$ cat src/rtl/bias_add_stage.sv
// bias_add_stage: adds a per-lane bias to an adder-tree output word and
// serialises the saturated lane results one beat per transfer.
// Optional feature: define BIAS_ADD_RELU_EN to clamp negative results to 0.
module bias_add_stage #(
    parameter int N_adder_tree = 16,
    parameter int DATA_W       = 18,
    localparam int LANE_W      = $clog2(N_adder_tree)
) (
    input  logic                           clk,
    input  logic                           rst,
    input  logic                           in_valid,
    output logic                           in_ready,
    input  logic [N_adder_tree*DATA_W-1:0] in_sum,
    input  logic [N_adder_tree*DATA_W-1:0] bias,
    output logic                           out_valid,
    input  logic                           out_ready,
    output logic signed [DATA_W-1:0]       out_data,
    output logic [LANE_W-1:0]              out_lane,
    output logic                           out_last
);

    localparam logic [LANE_W-1:0] LAST_LANE = LANE_W'(N_adder_tree - 1);

    typedef enum logic {
        S_IDLE,
        S_STREAM
    } state_t;

    state_t                    r_state;
    state_t                    w_state_next;
    logic [LANE_W-1:0]         r_lane;
    logic [LANE_W-1:0]         w_lane_next;
    logic signed [DATA_W-1:0]  r_buf [N_adder_tree];
    logic                      w_accept;
    logic                      w_beat;
    logic                      w_is_last;

    // Widen both operands by one sign bit so the sum never wraps, then clamp
    // to the DATA_W range when the two top bits disagree.
    function automatic logic signed [DATA_W-1:0] sat_add(
        input logic signed [DATA_W-1:0] a,
        input logic signed [DATA_W-1:0] b
    );
        logic signed [DATA_W:0] s;
        s = {a[DATA_W-1], a} + {b[DATA_W-1], b};
        if (s[DATA_W] != s[DATA_W-1]) begin
            if (s[DATA_W] == 1'b0) begin
                sat_add = {1'b0, {(DATA_W-1){1'b1}}};
            end else begin
                sat_add = {1'b1, {(DATA_W-1){1'b0}}};
            end
        end else begin
            sat_add = s[DATA_W-1:0];
        end
    endfunction

    // Activation applied after saturation; purely combinational, no latency.
    function automatic logic signed [DATA_W-1:0] act_fn(
        input logic signed [DATA_W-1:0] x
    );
`ifdef BIAS_ADD_RELU_EN
        act_fn = x[DATA_W-1] ? '0 : x;
`else
        act_fn = x;
`endif
    endfunction

    assign w_is_last = (r_lane == LAST_LANE);
    assign w_accept  = (r_state == S_IDLE) && in_valid;
    assign w_beat    = (r_state == S_STREAM) && out_ready;

    // Next-state and lane-counter logic; the lane counter only advances on
    // a completed transfer so stalled beats hold their lane.
    always_comb begin
        w_state_next = r_state;
        w_lane_next  = r_lane;
        case (r_state)
            S_IDLE: begin
                if (in_valid) begin
                    w_state_next = S_STREAM;
                    w_lane_next  = '0;
                end
            end
            S_STREAM: begin
                if (out_ready) begin
                    if (w_is_last) begin
                        w_state_next = S_IDLE;
                        w_lane_next  = '0;
                    end else begin
                        w_lane_next  = r_lane + 1'b1;
                    end
                end
            end
            default: begin
                w_state_next = S_IDLE;
                w_lane_next  = '0;
            end
        endcase
    end

    // State and lane registers; reset abandons any word in flight.
    always_ff @(posedge clk) begin
        if (rst) begin
            r_state <= S_IDLE;
            r_lane  <= '0;
        end else begin
            r_state <= w_state_next;
            r_lane  <= w_lane_next;
        end
    end

    // Lane buffer: bias is sampled only on the accept cycle.
    always_ff @(posedge clk) begin
        if (rst) begin
            for (int k = 0; k < N_adder_tree; k++) begin
                r_buf[k] <= '0;
            end
        end else if (w_accept) begin
            for (int k = 0; k < N_adder_tree; k++) begin
                r_buf[k] <= act_fn(sat_add(in_sum[k*DATA_W +: DATA_W],
                                           bias[k*DATA_W +: DATA_W]));
            end
        end
    end

    assign in_ready  = (r_state == S_IDLE);
    assign out_valid = (r_state == S_STREAM);
    assign out_lane  = r_lane;
    assign out_last  = out_valid && w_is_last;
    assign out_data  = out_valid ? r_buf[r_lane] : '0;

    // w_beat is kept for readability of the handshake; tie it off here.
    logic w_unused;
    assign w_unused = w_beat;

endmodule
$ cat config.mk
export PLATFORM = ihp-sg13g2
export DESIGN_NAME = bias_add_stage
export DESIGN_NICKNAME = d
export VERILOG_FILES = /design/src/rtl/bias_add_stage.sv
export SDC_FILE = /design/constraint.sdc
export NUM_CORES = 1
export LEC_CHECK = 0
export BUFFER_PORTS_ARGS = -buffer_cell sg13g2_buf_2
export CAP_MARGIN = 20
export CORE_MARGIN = 25
export CORE_UTILIZATION = 53
export DETAILED_ROUTE_END_ITERATION = 10
export GPL_TIMING_DRIVEN = 0
export PLACE_DENSITY = 0.78
export SETUP_SLACK_MARGIN = 0.1
export SYNTH_ARGS = -nofsm -noshare
export SYNTH_HDL_FRONTEND = slang
export SYNTH_SLANG_ARGS = --single-unit
$ cat constraint.sdc
create_clock -name clk -period 2.4 [get_ports clk]
set_input_delay 0.48 -clock clk [delete_from_list [all_inputs] [get_ports clk]]
set_output_delay 0.48 -clock clk [all_outputs]
set_load 0.01 [all_outputs]
==> results.yml, run 1 <==
cts:
  cts_tree: "done"
  clock_latency_ns: 0.27
  clock_tree.root_cell: "sg13g2_buf_16"
  clk_pin_slew_worst_paths_ns: 0.03
  htreeDepth: 3
  cts_hold_repair.buffers: 0
  cts-buffers-inserted: 47
  cts.path.max_buffers: 3
  clock-sinks: 297
cells_and_area:
  register_area_um2: 14500
  multiInputGateArea_um2: 33100
  antenna-diode-count: 0
  finish.utilization_pct: 67.4
  most_common_cell_after_layout_fill_and_taps_aside: "sg13g2_buf_1"
  mostFrequentLayoutCells: "sg13g2_buf_1, sg13g2_nand2_1, sg13g2_o21ai_1"
  share_of_layout_cells_above_drive_strength_1_pct: 15.7
  design.final.nets: 5478
  filler_cell_count: 4849
  final_cell_count_no_fill: 4900
  area.growth.synth_to_final_pct: 25.8
logic_synthesis:
  synth_largest_type_area_fraction_pct: 28.1
  synth_top_flop_cell: "sg13g2_dfrbpq_1"
  synth.largest_area_cell: "sg13g2_dfrbpq_1"
  postSynthCellCount: 3884
  total_of_flip_flops_plus_latches_after_synthesis: 297
  ys_seq_area_share_pct: 28.1
  netlist_area_um2: 51700
  synth.avg_cell_area_um2: 13.3
  yosysWarnings: 1
  synthTopCellsByArea: "sg13g2_dfrbpq_1, sg13g2_xnor2_1, sg13g2_o21ai_1, sg13g2_mux4_1, sg13g2_buf_1"
  synthDistinctLibCells: 36
hold_path:
  min-delay-start: "r_buf[1][17]"
  holdPathStages: 2
  hold_path.class: "reg2reg"
pwr:
  power.density_nw_per_um2: 247
  power_frac_clock_pct: 28.6
  power_frac_comb_pct: 23.6
  switching_share_of_total_power_pct: 24.4
  p_seq_share_pct: 47.8
  report.power.total_mw: 16.1
  worst_ir_drop_vdd_uv: 11900
  power_leakage_nw: 2410
  internal_power_mw: 12.2
  power.net_switching_mw: 3.92
drt:
  finalWirelength_um: 155000
  length_of_routed_wiring_on_metal2_um: 72000
  drt-vias-per-instance: 6.10
  route.antenna.remaining_nets: 0
  route.detailed.wl_per_inst_um: 31.7
  via_count: 29900
  drt_iter0_markers: 2024
  metal4WireLength_um: 8540
  detailedRoute.firstPassIterationCount: 5
  drc: 0
  routed-wl-metal3_um: 74400
worst_setup_path:
  crit-reg2reg-launch: "out_valid"
  critical-path-slowest-cell: "sg13g2_a22oi_1"
  worst_setup_path_class: "in2reg"
  crit_arrival_ns: 2.86
  endpoint_kind: "flip-flop"
  startpoint: "bias[37]"
  start_kind: "primary input"
  crit_top_cell: "sg13g2_buf_1"
  worst_r2r_path_depth: 12
  timing.critical_path.required_ns: 2.54
  regToRegSetupSlack_ns: 0.21
  max_stage_delay_ns: 0.17
  path_max_fanout: 3
run_status:
  status: "finished with violations"
  failing_checks: "negative setup slack"
sta:
  unrepaired_setup_endpoints_after_global_routing: "true"
  post-route-worst-setup-slack_ns: -0.315
  skew_ns: 0.00517
  finalHoldViolCount: 0
  timing_max_transition_violations_final: 0
  fmaxAchievable_mhz: 368
  total_setup_violations_reported_at_the_end_of_the_flow: 53
  fanout_violations: 0
  relSlewSlack_pct: 84.5
  finalWorstPathRequiredPeriod_ns: 2.71
  fin_hold_ws_ns: 0.285
  tightest_slew_ns: 0.388
  post-route-period-util_pct: 113
grt:
  global_route_usage_over_all_layers_pct: 14.1
  first_global_vias: 27900
  gr-total-overflow: 0
  grt_first_pass_wirelength_um: 211000
  antenna_violations_before_repair: 0
  maximum_number_of_pins_on_one_net_before_global_route_repair: 9
die:
  fp-row-count: 82
  dieWidth_um: 362
  initial_core_util_pct: 53.6
  die_area_um2: 131000
  die_height_um: 362
  core_area_um2: 96600
  floorplan.io_pins: 605
  nWellTaps: 0
placement:
  detailedPlacementHpwl_um: 126000
  dpl.cell_count: 4574
  gp_congestion: 0.628
  io_buffer_count: 300
  place_ws_ns: -1.03
run:
  drv.max_cap_violation_count: 0
[flip-flops by register name (all words and copies together), names as in the netlist, named ones only]
register,cells
r_buf,288
out_valid,1
out_lane,4
[Yosys cell counts (26+ instances only)]
cell type,count
sg13g2_nand3_1,128
sg13g2_or3_1,26
sg13g2_nor4_1,47
sg13g2_xor2_1,126
sg13g2_buf_2,61
sg13g2_nand2b_1,51
sg13g2_inv_1,106
sg13g2_xnor2_1,368
sg13g2_nand2_1,438
sg13g2_nor2_1,229
sg13g2_a22oi_1,84
sg13g2_and3_1,30
sg13g2_or2_1,72
sg13g2_nor3_1,101
sg13g2_buf_1,465
sg13g2_a21oi_1,291
sg13g2_a221oi_1,49
sg13g2_a21o_1,122
sg13g2_nor2b_1,31
sg13g2_and2_1,154
sg13g2_o21ai_1,407
sg13g2_mux4_1,90
sg13g2_nand4_1,27
sg13g2_dfrbpq_1,297
[power by group through the flow]
| stage | clock [mW] | combinational [mW] | sequential (mW) |
|---|---|---|---|
| global route | 4.75 | 4.11 | 7.72 |
| CTS | 4.57 | 3.41 | 7.68 |
| floorplan | 0 | 2.34 | 7.56 |
| detailed placement | 0 | 3.27 | 7.73 |
| finish | 4.59 | 3.80 | 7.69 |
| global placement | 0 | 3.16 | 7.71 |
[layer usage]
layer	track usage, %	vias to the layer above	part of all wire (%)
Metal1	-	15100	-
Metal2	31.3	13600	46
Metal3	25.2	1131	48
Metal4	0.459	20	5.5
Metal5	0	-	0.15
[metrics by stage]
step,cell area (um^2),TNS (ns)
2_1_floorplan,54100,-0.246
3_3_place_gp,56800,-57.44
3_5_place_dp,57500,-104.24
4_1_cts,61400,-0.584
5_1_grt,65100,-11.27
6_report,65100,-5.68
[final timing paths]
check                       end
setup / recovery    r_buf[2][2]
hold / removal     r_buf[1][17]
setup reg to reg  r_buf[14][17]
hold reg to reg    r_buf[1][17]
[timing repair]
item / CTS / global route
setup buffers: 87 / 188
setup endpoints to repair: 240 / 247
pin swaps: 71 / 222
resized for setup: 161 / 316
[worst max-delay path, delay by kind of cell]
family	cells	cell delay (ns)
AOI/OAI and AO/OA	2	0.25
and+or+nand+nor	1	0.04
xor gates and xnor gates	1	0.10
buffers and inverters	29	2.00
[area by class of cell]
class | count | share of cell area (%)
flip-flops and latches | 297 | 22.4
clock buffers | 50 | 3.48
tie cells | 297 | 3.31
inverters | 106 | 0.886
plain buffers | 557 | 8.46
clock inverters | 1 | 0.00836
repair buffers | 669 | 10.6
multi-input cells | 2923 | 50.9
[logic make-up after synthesis]
| family | after synthesis | synth area share [%] |
|---|---|---|
| AO/OA/AOI/OAI | 954 | 18.4 |
| flip-flops | 297 | 28.1 |
| XOR/XNOR | 494 | 13.9 |
| AND/OR/NAND/NOR | 1382 | 23.0 |
| multiplexers | 93 | 6.73 |
| other | 1 | 0.0140 |
| buffers and inverters | 663 | 9.81 |
No activity file was read; power rests on OpenSTA's default activity.
==> run 2: changes to the inputs <==
--- a/config.mk
+++ b/config.mk
@@ -6,8 +6,7 @@
 export NUM_CORES = 1
 export LEC_CHECK = 0
 export BUFFER_PORTS_ARGS = -buffer_cell sg13g2_buf_2
-export CAP_MARGIN = 20
-export CORE_MARGIN = 25
+export CORE_ASPECT_RATIO = 0.8
 export CORE_UTILIZATION = 53
 export DETAILED_ROUTE_END_ITERATION = 10
 export GPL_TIMING_DRIVEN = 0
==> results.yml, run 2 (same netlist as run 1, synthesis figures left out) <==
sta:
  unrepaired_setup_endpoints_after_global_routing: "true"
  post-route-period-util_pct: 129
  finalWorstPathRequiredPeriod_ns: 3.09
  fanout_violations: 0
  setup_total_neg_slack_ns: -22.62
  finalHoldViolCount: 0
  post-route-worst-setup-slack_ns: -0.685
  total_setup_violations_reported_at_the_end_of_the_flow: 99
  relSlewSlack_pct: 83.7
  fmaxAchievable_mhz: 324
  timing_max_transition_violations_final: 0
  tightest_slew_ns: 0.408
  skew_ns: 0.00481
drt:
  route.antenna.remaining_nets: 0
  drt-vias-per-instance: 6.41
  route.detailed.wl_per_inst_um: 32.4
  detailedRoute.firstPassIterationCount: 5
  via_count: 32700
  drc: 0
  finalWirelength_um: 166000
  drt_iter0_markers: 2945
cts:
  cts_hold_repair.buffers: 0
  cts.path.max_buffers: 3
  cts_tree: "done"
  htreeDepth: 3
  clock_tree.root_cell: "sg13g2_buf_16"
  clock_latency_ns: 0.27
  clock-sinks: 297
  cts-buffers-inserted: 47
  clk_pin_slew_worst_paths_ns: 0.03
placement:
  dpl.cell_count: 4571
  io_buffer_count: 300
  gp_congestion: 0.546
  place_ws_ns: -0.983
  placed_cell_area_um2: 57500
  detailedPlacementHpwl_um: 123000
die:
  die_area_um2: 121000
  die_height_um: 314
  nWellTaps: 0
  floorplan.io_pins: 605
  fp-row-count: 73
  initial_core_util_pct: 53.7
  core_area_um2: 96300
  dieWidth_um: 384
cells_and_area:
  most_common_cell_after_layout_fill_and_taps_aside: "sg13g2_buf_1"
  share_of_layout_cells_above_drive_strength_1_pct: 16.3
  finish.utilization_pct: 70.0
  area.growth.synth_to_final_pct: 30.3
  mostFrequentLayoutCells: "sg13g2_buf_1, sg13g2_buf_2, sg13g2_nand2_1"
  final_cell_count_no_fill: 5104
  design.final.nets: 5682
  antenna-diode-count: 0
  max_flop_register: "r_buf"
  largest_register_ffs: 288
  design_area_um2: 67400
grt:
  maximum_number_of_pins_on_one_net_before_global_route_repair: 11
  grt_first_pass_wirelength_um: 220000
  antenna_violations_before_repair: 0
  gr-total-overflow: 0
  global_route_usage_over_all_layers_pct: 15.9
  first_global_vias: 29400
pwr:
  worst_ir_drop_vdd_uv: 7450
  power_leakage_nw: 2310
  power.density_nw_per_um2: 245
worst_setup_path:
  crit_arrival_ns: 3.24
  timing.critical_path.required_ns: 2.55
  critical-path-slowest-cell: "sg13g2_a221oi_1"
  regToRegSetupSlack_ns: 0.20
  worst_r2r_path_depth: 14
  path_max_fanout: 3
  crit_end: "r_buf[0][9]"
  max_stage_delay_ns: 0.20
  crit_top_cell: "sg13g2_buf_2"
  startpoint: "in_sum[1]"
  start_kind: "primary input"
  timing.rr.end: "r_buf[6][16]"
  crit-reg2reg-launch: "out_valid"
  worst_setup_path_class: "in2reg"
  endpoint_kind: "flip-flop"
run_status:
  status: "finished with violations"
  failing_checks: "negative setup slack"
run:
  drv.max_cap_violation_count: 0
hold_path:
  hold_path.class: "reg2reg"
## run 2: cell types whose count changed in the layout (fill, tap and decap cells not counted), moves of 9 or more
cell,before,now
sg13g2_buf_8,65,80
sg13g2_buf_4,40,49
sg13g2_buf_1,677,804
sg13g2_buf_2,406,446
sg13g2_a21oi_2,57,34
sg13g2_a21oi_1,235,258
sg13g2_buf_16,88,101
## run 2: routing by layer
metal	vias up	wire [um]	GRT usage [%]
Metal1	15500	-	-
Metal2	15000	78900	39.4
Metal3	2093	65200	23.1
Metal4	98	21000	2.93
Metal5	-	539	0
## run 2: area by class of cell
type,count,area (um^2)
Clock buffer,50,2270
Inverter,106,577
Sequential cell,297,14500
Buffer,557,5600
Multi-Input combinational cell,2923,33100
Tie cell,297,2160
Clock inverter,1,5.44
Fill cell,4547,28900
Timing Repair Buffer,873,9190
## run 2: per-stage QoR
step	power, mW	hold slack [ns]
6_report	16.5	0.283
5_1_grt	17.0	0.290
4_1_cts	15.9	0.285
3_5_place_dp	11.0	0.277
3_3_place_gp	10.9	0.273
2_1_floorplan	9.90	0.262
## run 2: worst min-delay path by stage
| stage | slack (ns) | depth (start not counted) | to | from |
|---|---|---|---|---|
| after CTS | 0.28 | 2 | r_buf[1][17] | r_buf[1][17] |
| after global placement | 0.27 | 2 | r_buf[1][17] | r_buf[1][17] |
| final | 0.28 | 2 | r_buf[1][17] | r_buf[1][17] |
| after global routing | 0.29 | 2 | r_buf[1][17] | r_buf[1][17] |
| after floorplan | 0.26 | 2 | r_buf[6][17] | r_buf[6][17] |
| after detailed placement | 0.28 | 2 | r_buf[1][17] | r_buf[1][17] |
## run 2: timing repair
item                       in CTS  in global routing
gates resized for setup       241                344
setup buffers                 312                167
pin swaps                     144                261
setup endpoints to repair     274                262
## run 2: report_power, final
part           total, mW  switching (mW)  internal (mW)
combinational       4.13            2.24           1.89
sequential          7.71           0.305           7.40
clock               4.65            1.62           3.03
total               16.5            4.16           12.3
## run 2: worst max-delay path: cells and delay by family
kind | cells | cell delay (ns)
xor+xnor | 1 | 0.13
buf+inv | 23 | 1.76
compound gates | 3 | 0.52
simple gates | 4 | 0.31
==> run 3: changes to the inputs <==
--- a/config.mk
+++ b/config.mk
@@ -11,6 +11,7 @@
 export DETAILED_ROUTE_END_ITERATION = 10
 export GPL_TIMING_DRIVEN = 0
 export PLACE_DENSITY = 0.78
+export RECOVER_POWER = 50
 export SETUP_SLACK_MARGIN = 0.1
 export SYNTH_ARGS = -nofsm -noshare
 export SYNTH_HDL_FRONTEND = slang
==> results.yml, run 3 (same netlist as run 1, synthesis figures left out) <==
hold_path:
  min-delay-start: "r_buf[1][17]"
  hold_path.class: "reg2reg"
  holdPathStages: 2
  whs_endpoint: "r_buf[1][17]"
grt:
  first_global_vias: 29400
  global_route_usage_over_all_layers_pct: 15.9
  antenna_violations_before_repair: 0
  maximum_number_of_pins_on_one_net_before_global_route_repair: 11
  grt_first_pass_wirelength_um: 220000
  gr-total-overflow: 0
die:
  die_area_um2: 121000
  dieWidth_um: 384
  core_area_um2: 96300
  fp-row-count: 73
  nWellTaps: 0
  floorplan.io_pins: 605
  die_height_um: 314
  initial_core_util_pct: 53.7
worst_setup_path:
  crit-reg2reg-launch: "out_valid"
  top_family_by_delay_on_critical_path: "buffers and inverters"
  crit_top_cell: "sg13g2_buf_2"
  regToRegSetupSlack_ns: -0.35
  timing.rr.end: "r_buf[6][16]"
  cp.buffers_inverters: 23
  critical-path-slowest-cell: "sg13g2_a22oi_1"
  start_kind: "primary input"
  max_stage_delay_ns: 0.21
  path_max_fanout: 5
  worst_r2r_path_depth: 14
  crit_arrival_ns: 3.21
  endpoint_kind: "flip-flop"
  timing.critical_path.required_ns: 2.55
  worst_setup_path_class: "in2reg"
cts:
  cts_tree: "done"
  clock_tree.root_cell: "sg13g2_buf_16"
  clock_latency_ns: 0.27
  cts-buffers-inserted: 47
  clk_pin_slew_worst_paths_ns: 0.03
  htreeDepth: 3
  cts_hold_repair.buffers: 0
  cts.path.max_buffers: 3
  clock-sinks: 297
pwr:
  power.density_nw_per_um2: 245
  report.power.total_mw: 16.5
  worst_ir_drop_vdd_uv: 7420
  power_leakage_nw: 2320
drt:
  route.detailed.wl_per_inst_um: 32.5
  detailedRoute.firstPassIterationCount: 5
  drc: 0
  via_count: 32800
  route.antenna.remaining_nets: 0
  length_of_routed_wiring_on_metal2_um: 79500
  routed-wl-metal3_um: 65400
  metal4WireLength_um: 20600
  drt_iter0_markers: 2797
  drt-vias-per-instance: 6.43
  finalWirelength_um: 166000
sta:
  fanout_violations: 0
  unrepaired_setup_endpoints_after_global_routing: "true"
  post-route-period-util_pct: 128
  finalWorstPathRequiredPeriod_ns: 3.06
  total_setup_violations_reported_at_the_end_of_the_flow: 161
  tightest_slew_ns: 0.444
  skew_ns: 0.00496
  fmaxAchievable_mhz: 327
  relSlewSlack_pct: 82.3
  finalHoldViolCount: 0
  timing_max_transition_violations_final: 0
  post-route-worst-setup-slack_ns: -0.660
cells_and_area:
  design.final.nets: 5682
  register_area_um2: 14500
  filler_cell_count: 4579
  area.growth.synth_to_final_pct: 29.9
  mostFrequentLayoutCells: "sg13g2_buf_1, sg13g2_buf_2, sg13g2_nand2_1"
  max_flop_register: "r_buf"
  final_cell_count_no_fill: 5104
  share_of_layout_cells_above_drive_strength_1_pct: 15.6
  multiInputGateArea_um2: 33000
  antenna-diode-count: 0
  largest_register_ffs: 288
  most_common_cell_after_layout_fill_and_taps_aside: "sg13g2_buf_1"
run:
  drv.max_cap_violation_count: 0
placement:
  dpl.cell_count: 4571
  detailedPlacementHpwl_um: 123000
  gp_congestion: 0.546
  io_buffer_count: 300
run_status:
  failing_checks: "negative setup slack"
  status: "finished with violations"
## run 3: layout make-up
cell class                 count  share of cell area [%]
inverter                     106                   0.859
tie                          297                    3.21
sequential                   297                    21.6
multi-input combinational   2923                    49.1
timing repair buffer         873                    13.6
clock inverter                 1                 0.00810
buffer                       557                    8.22
clock buffer                  50                    3.37
## run 3: how the worst max path moves through the flow
stage | from | end | slack (ns) | cells past startpoint
after global routing | in_sum[1] | r_buf[0][9] | -0.75 | 31
after floorplan | in_sum[0] | r_buf[0][15] | -0.02 | 17
after global placement | bias[216] | r_buf[12][12] | -0.57 | 16
final | in_sum[4] | r_buf[0][9] | -0.66 | 31
after CTS | bias[0] | r_buf[0][9] | -0.03 | 30
after detailed placement | rst | r_buf[6][16] | -0.98 | 13
## run 3: power breakdown
group	internal [mW]	switching (mW)
logic	1.88	2.24
clock network	3.03	1.61
registers	7.40	0.303
## run 3: through the flow
stage	hold slack (ns)	TNS (ns)	setup WS [ns]	instance area [um^2]	utilization (%)
finish	0.287	-28.92	-0.660	67200	69.8
global placement	0.273	-72.41	-0.567	56800	59.0
floorplan	0.262	-0.246	-0.0199	54100	-
global route	0.290	-45.76	-0.749	67200	69.8
CTS	0.285	-0.0405	-0.0292	63600	66.1
detailed placement	0.277	-117.60	-0.983	57500	59.7
## run 3: worst min-delay path, delay by kind of cell (launching register included)
family	cells	cell delay (ns)
DFF	1	0.17
and+or+nand+nor	1	0.04
AOI/OAI and AO/OA	1	0.04
## run 3: what timing repair did
| item | CTS | global route |
|---|---|---|
| setup buffers | 312 | 167 |
| gates resized for setup | 241 | 344 |
| endpoints found under the setup margin | 274 | 262 |
| pin swaps | 144 | 261 |
## run 3: per-layer routing
metal | part of all wire, % | vias up | GRT usage [%]
Metal5 | 0.29 | - | 0
Metal1 | - | 15500 | -
Metal2 | 48 | 15200 | 39.4
Metal3 | 39 | 2055 | 23.1
Metal4 | 12 | 73 | 2.93
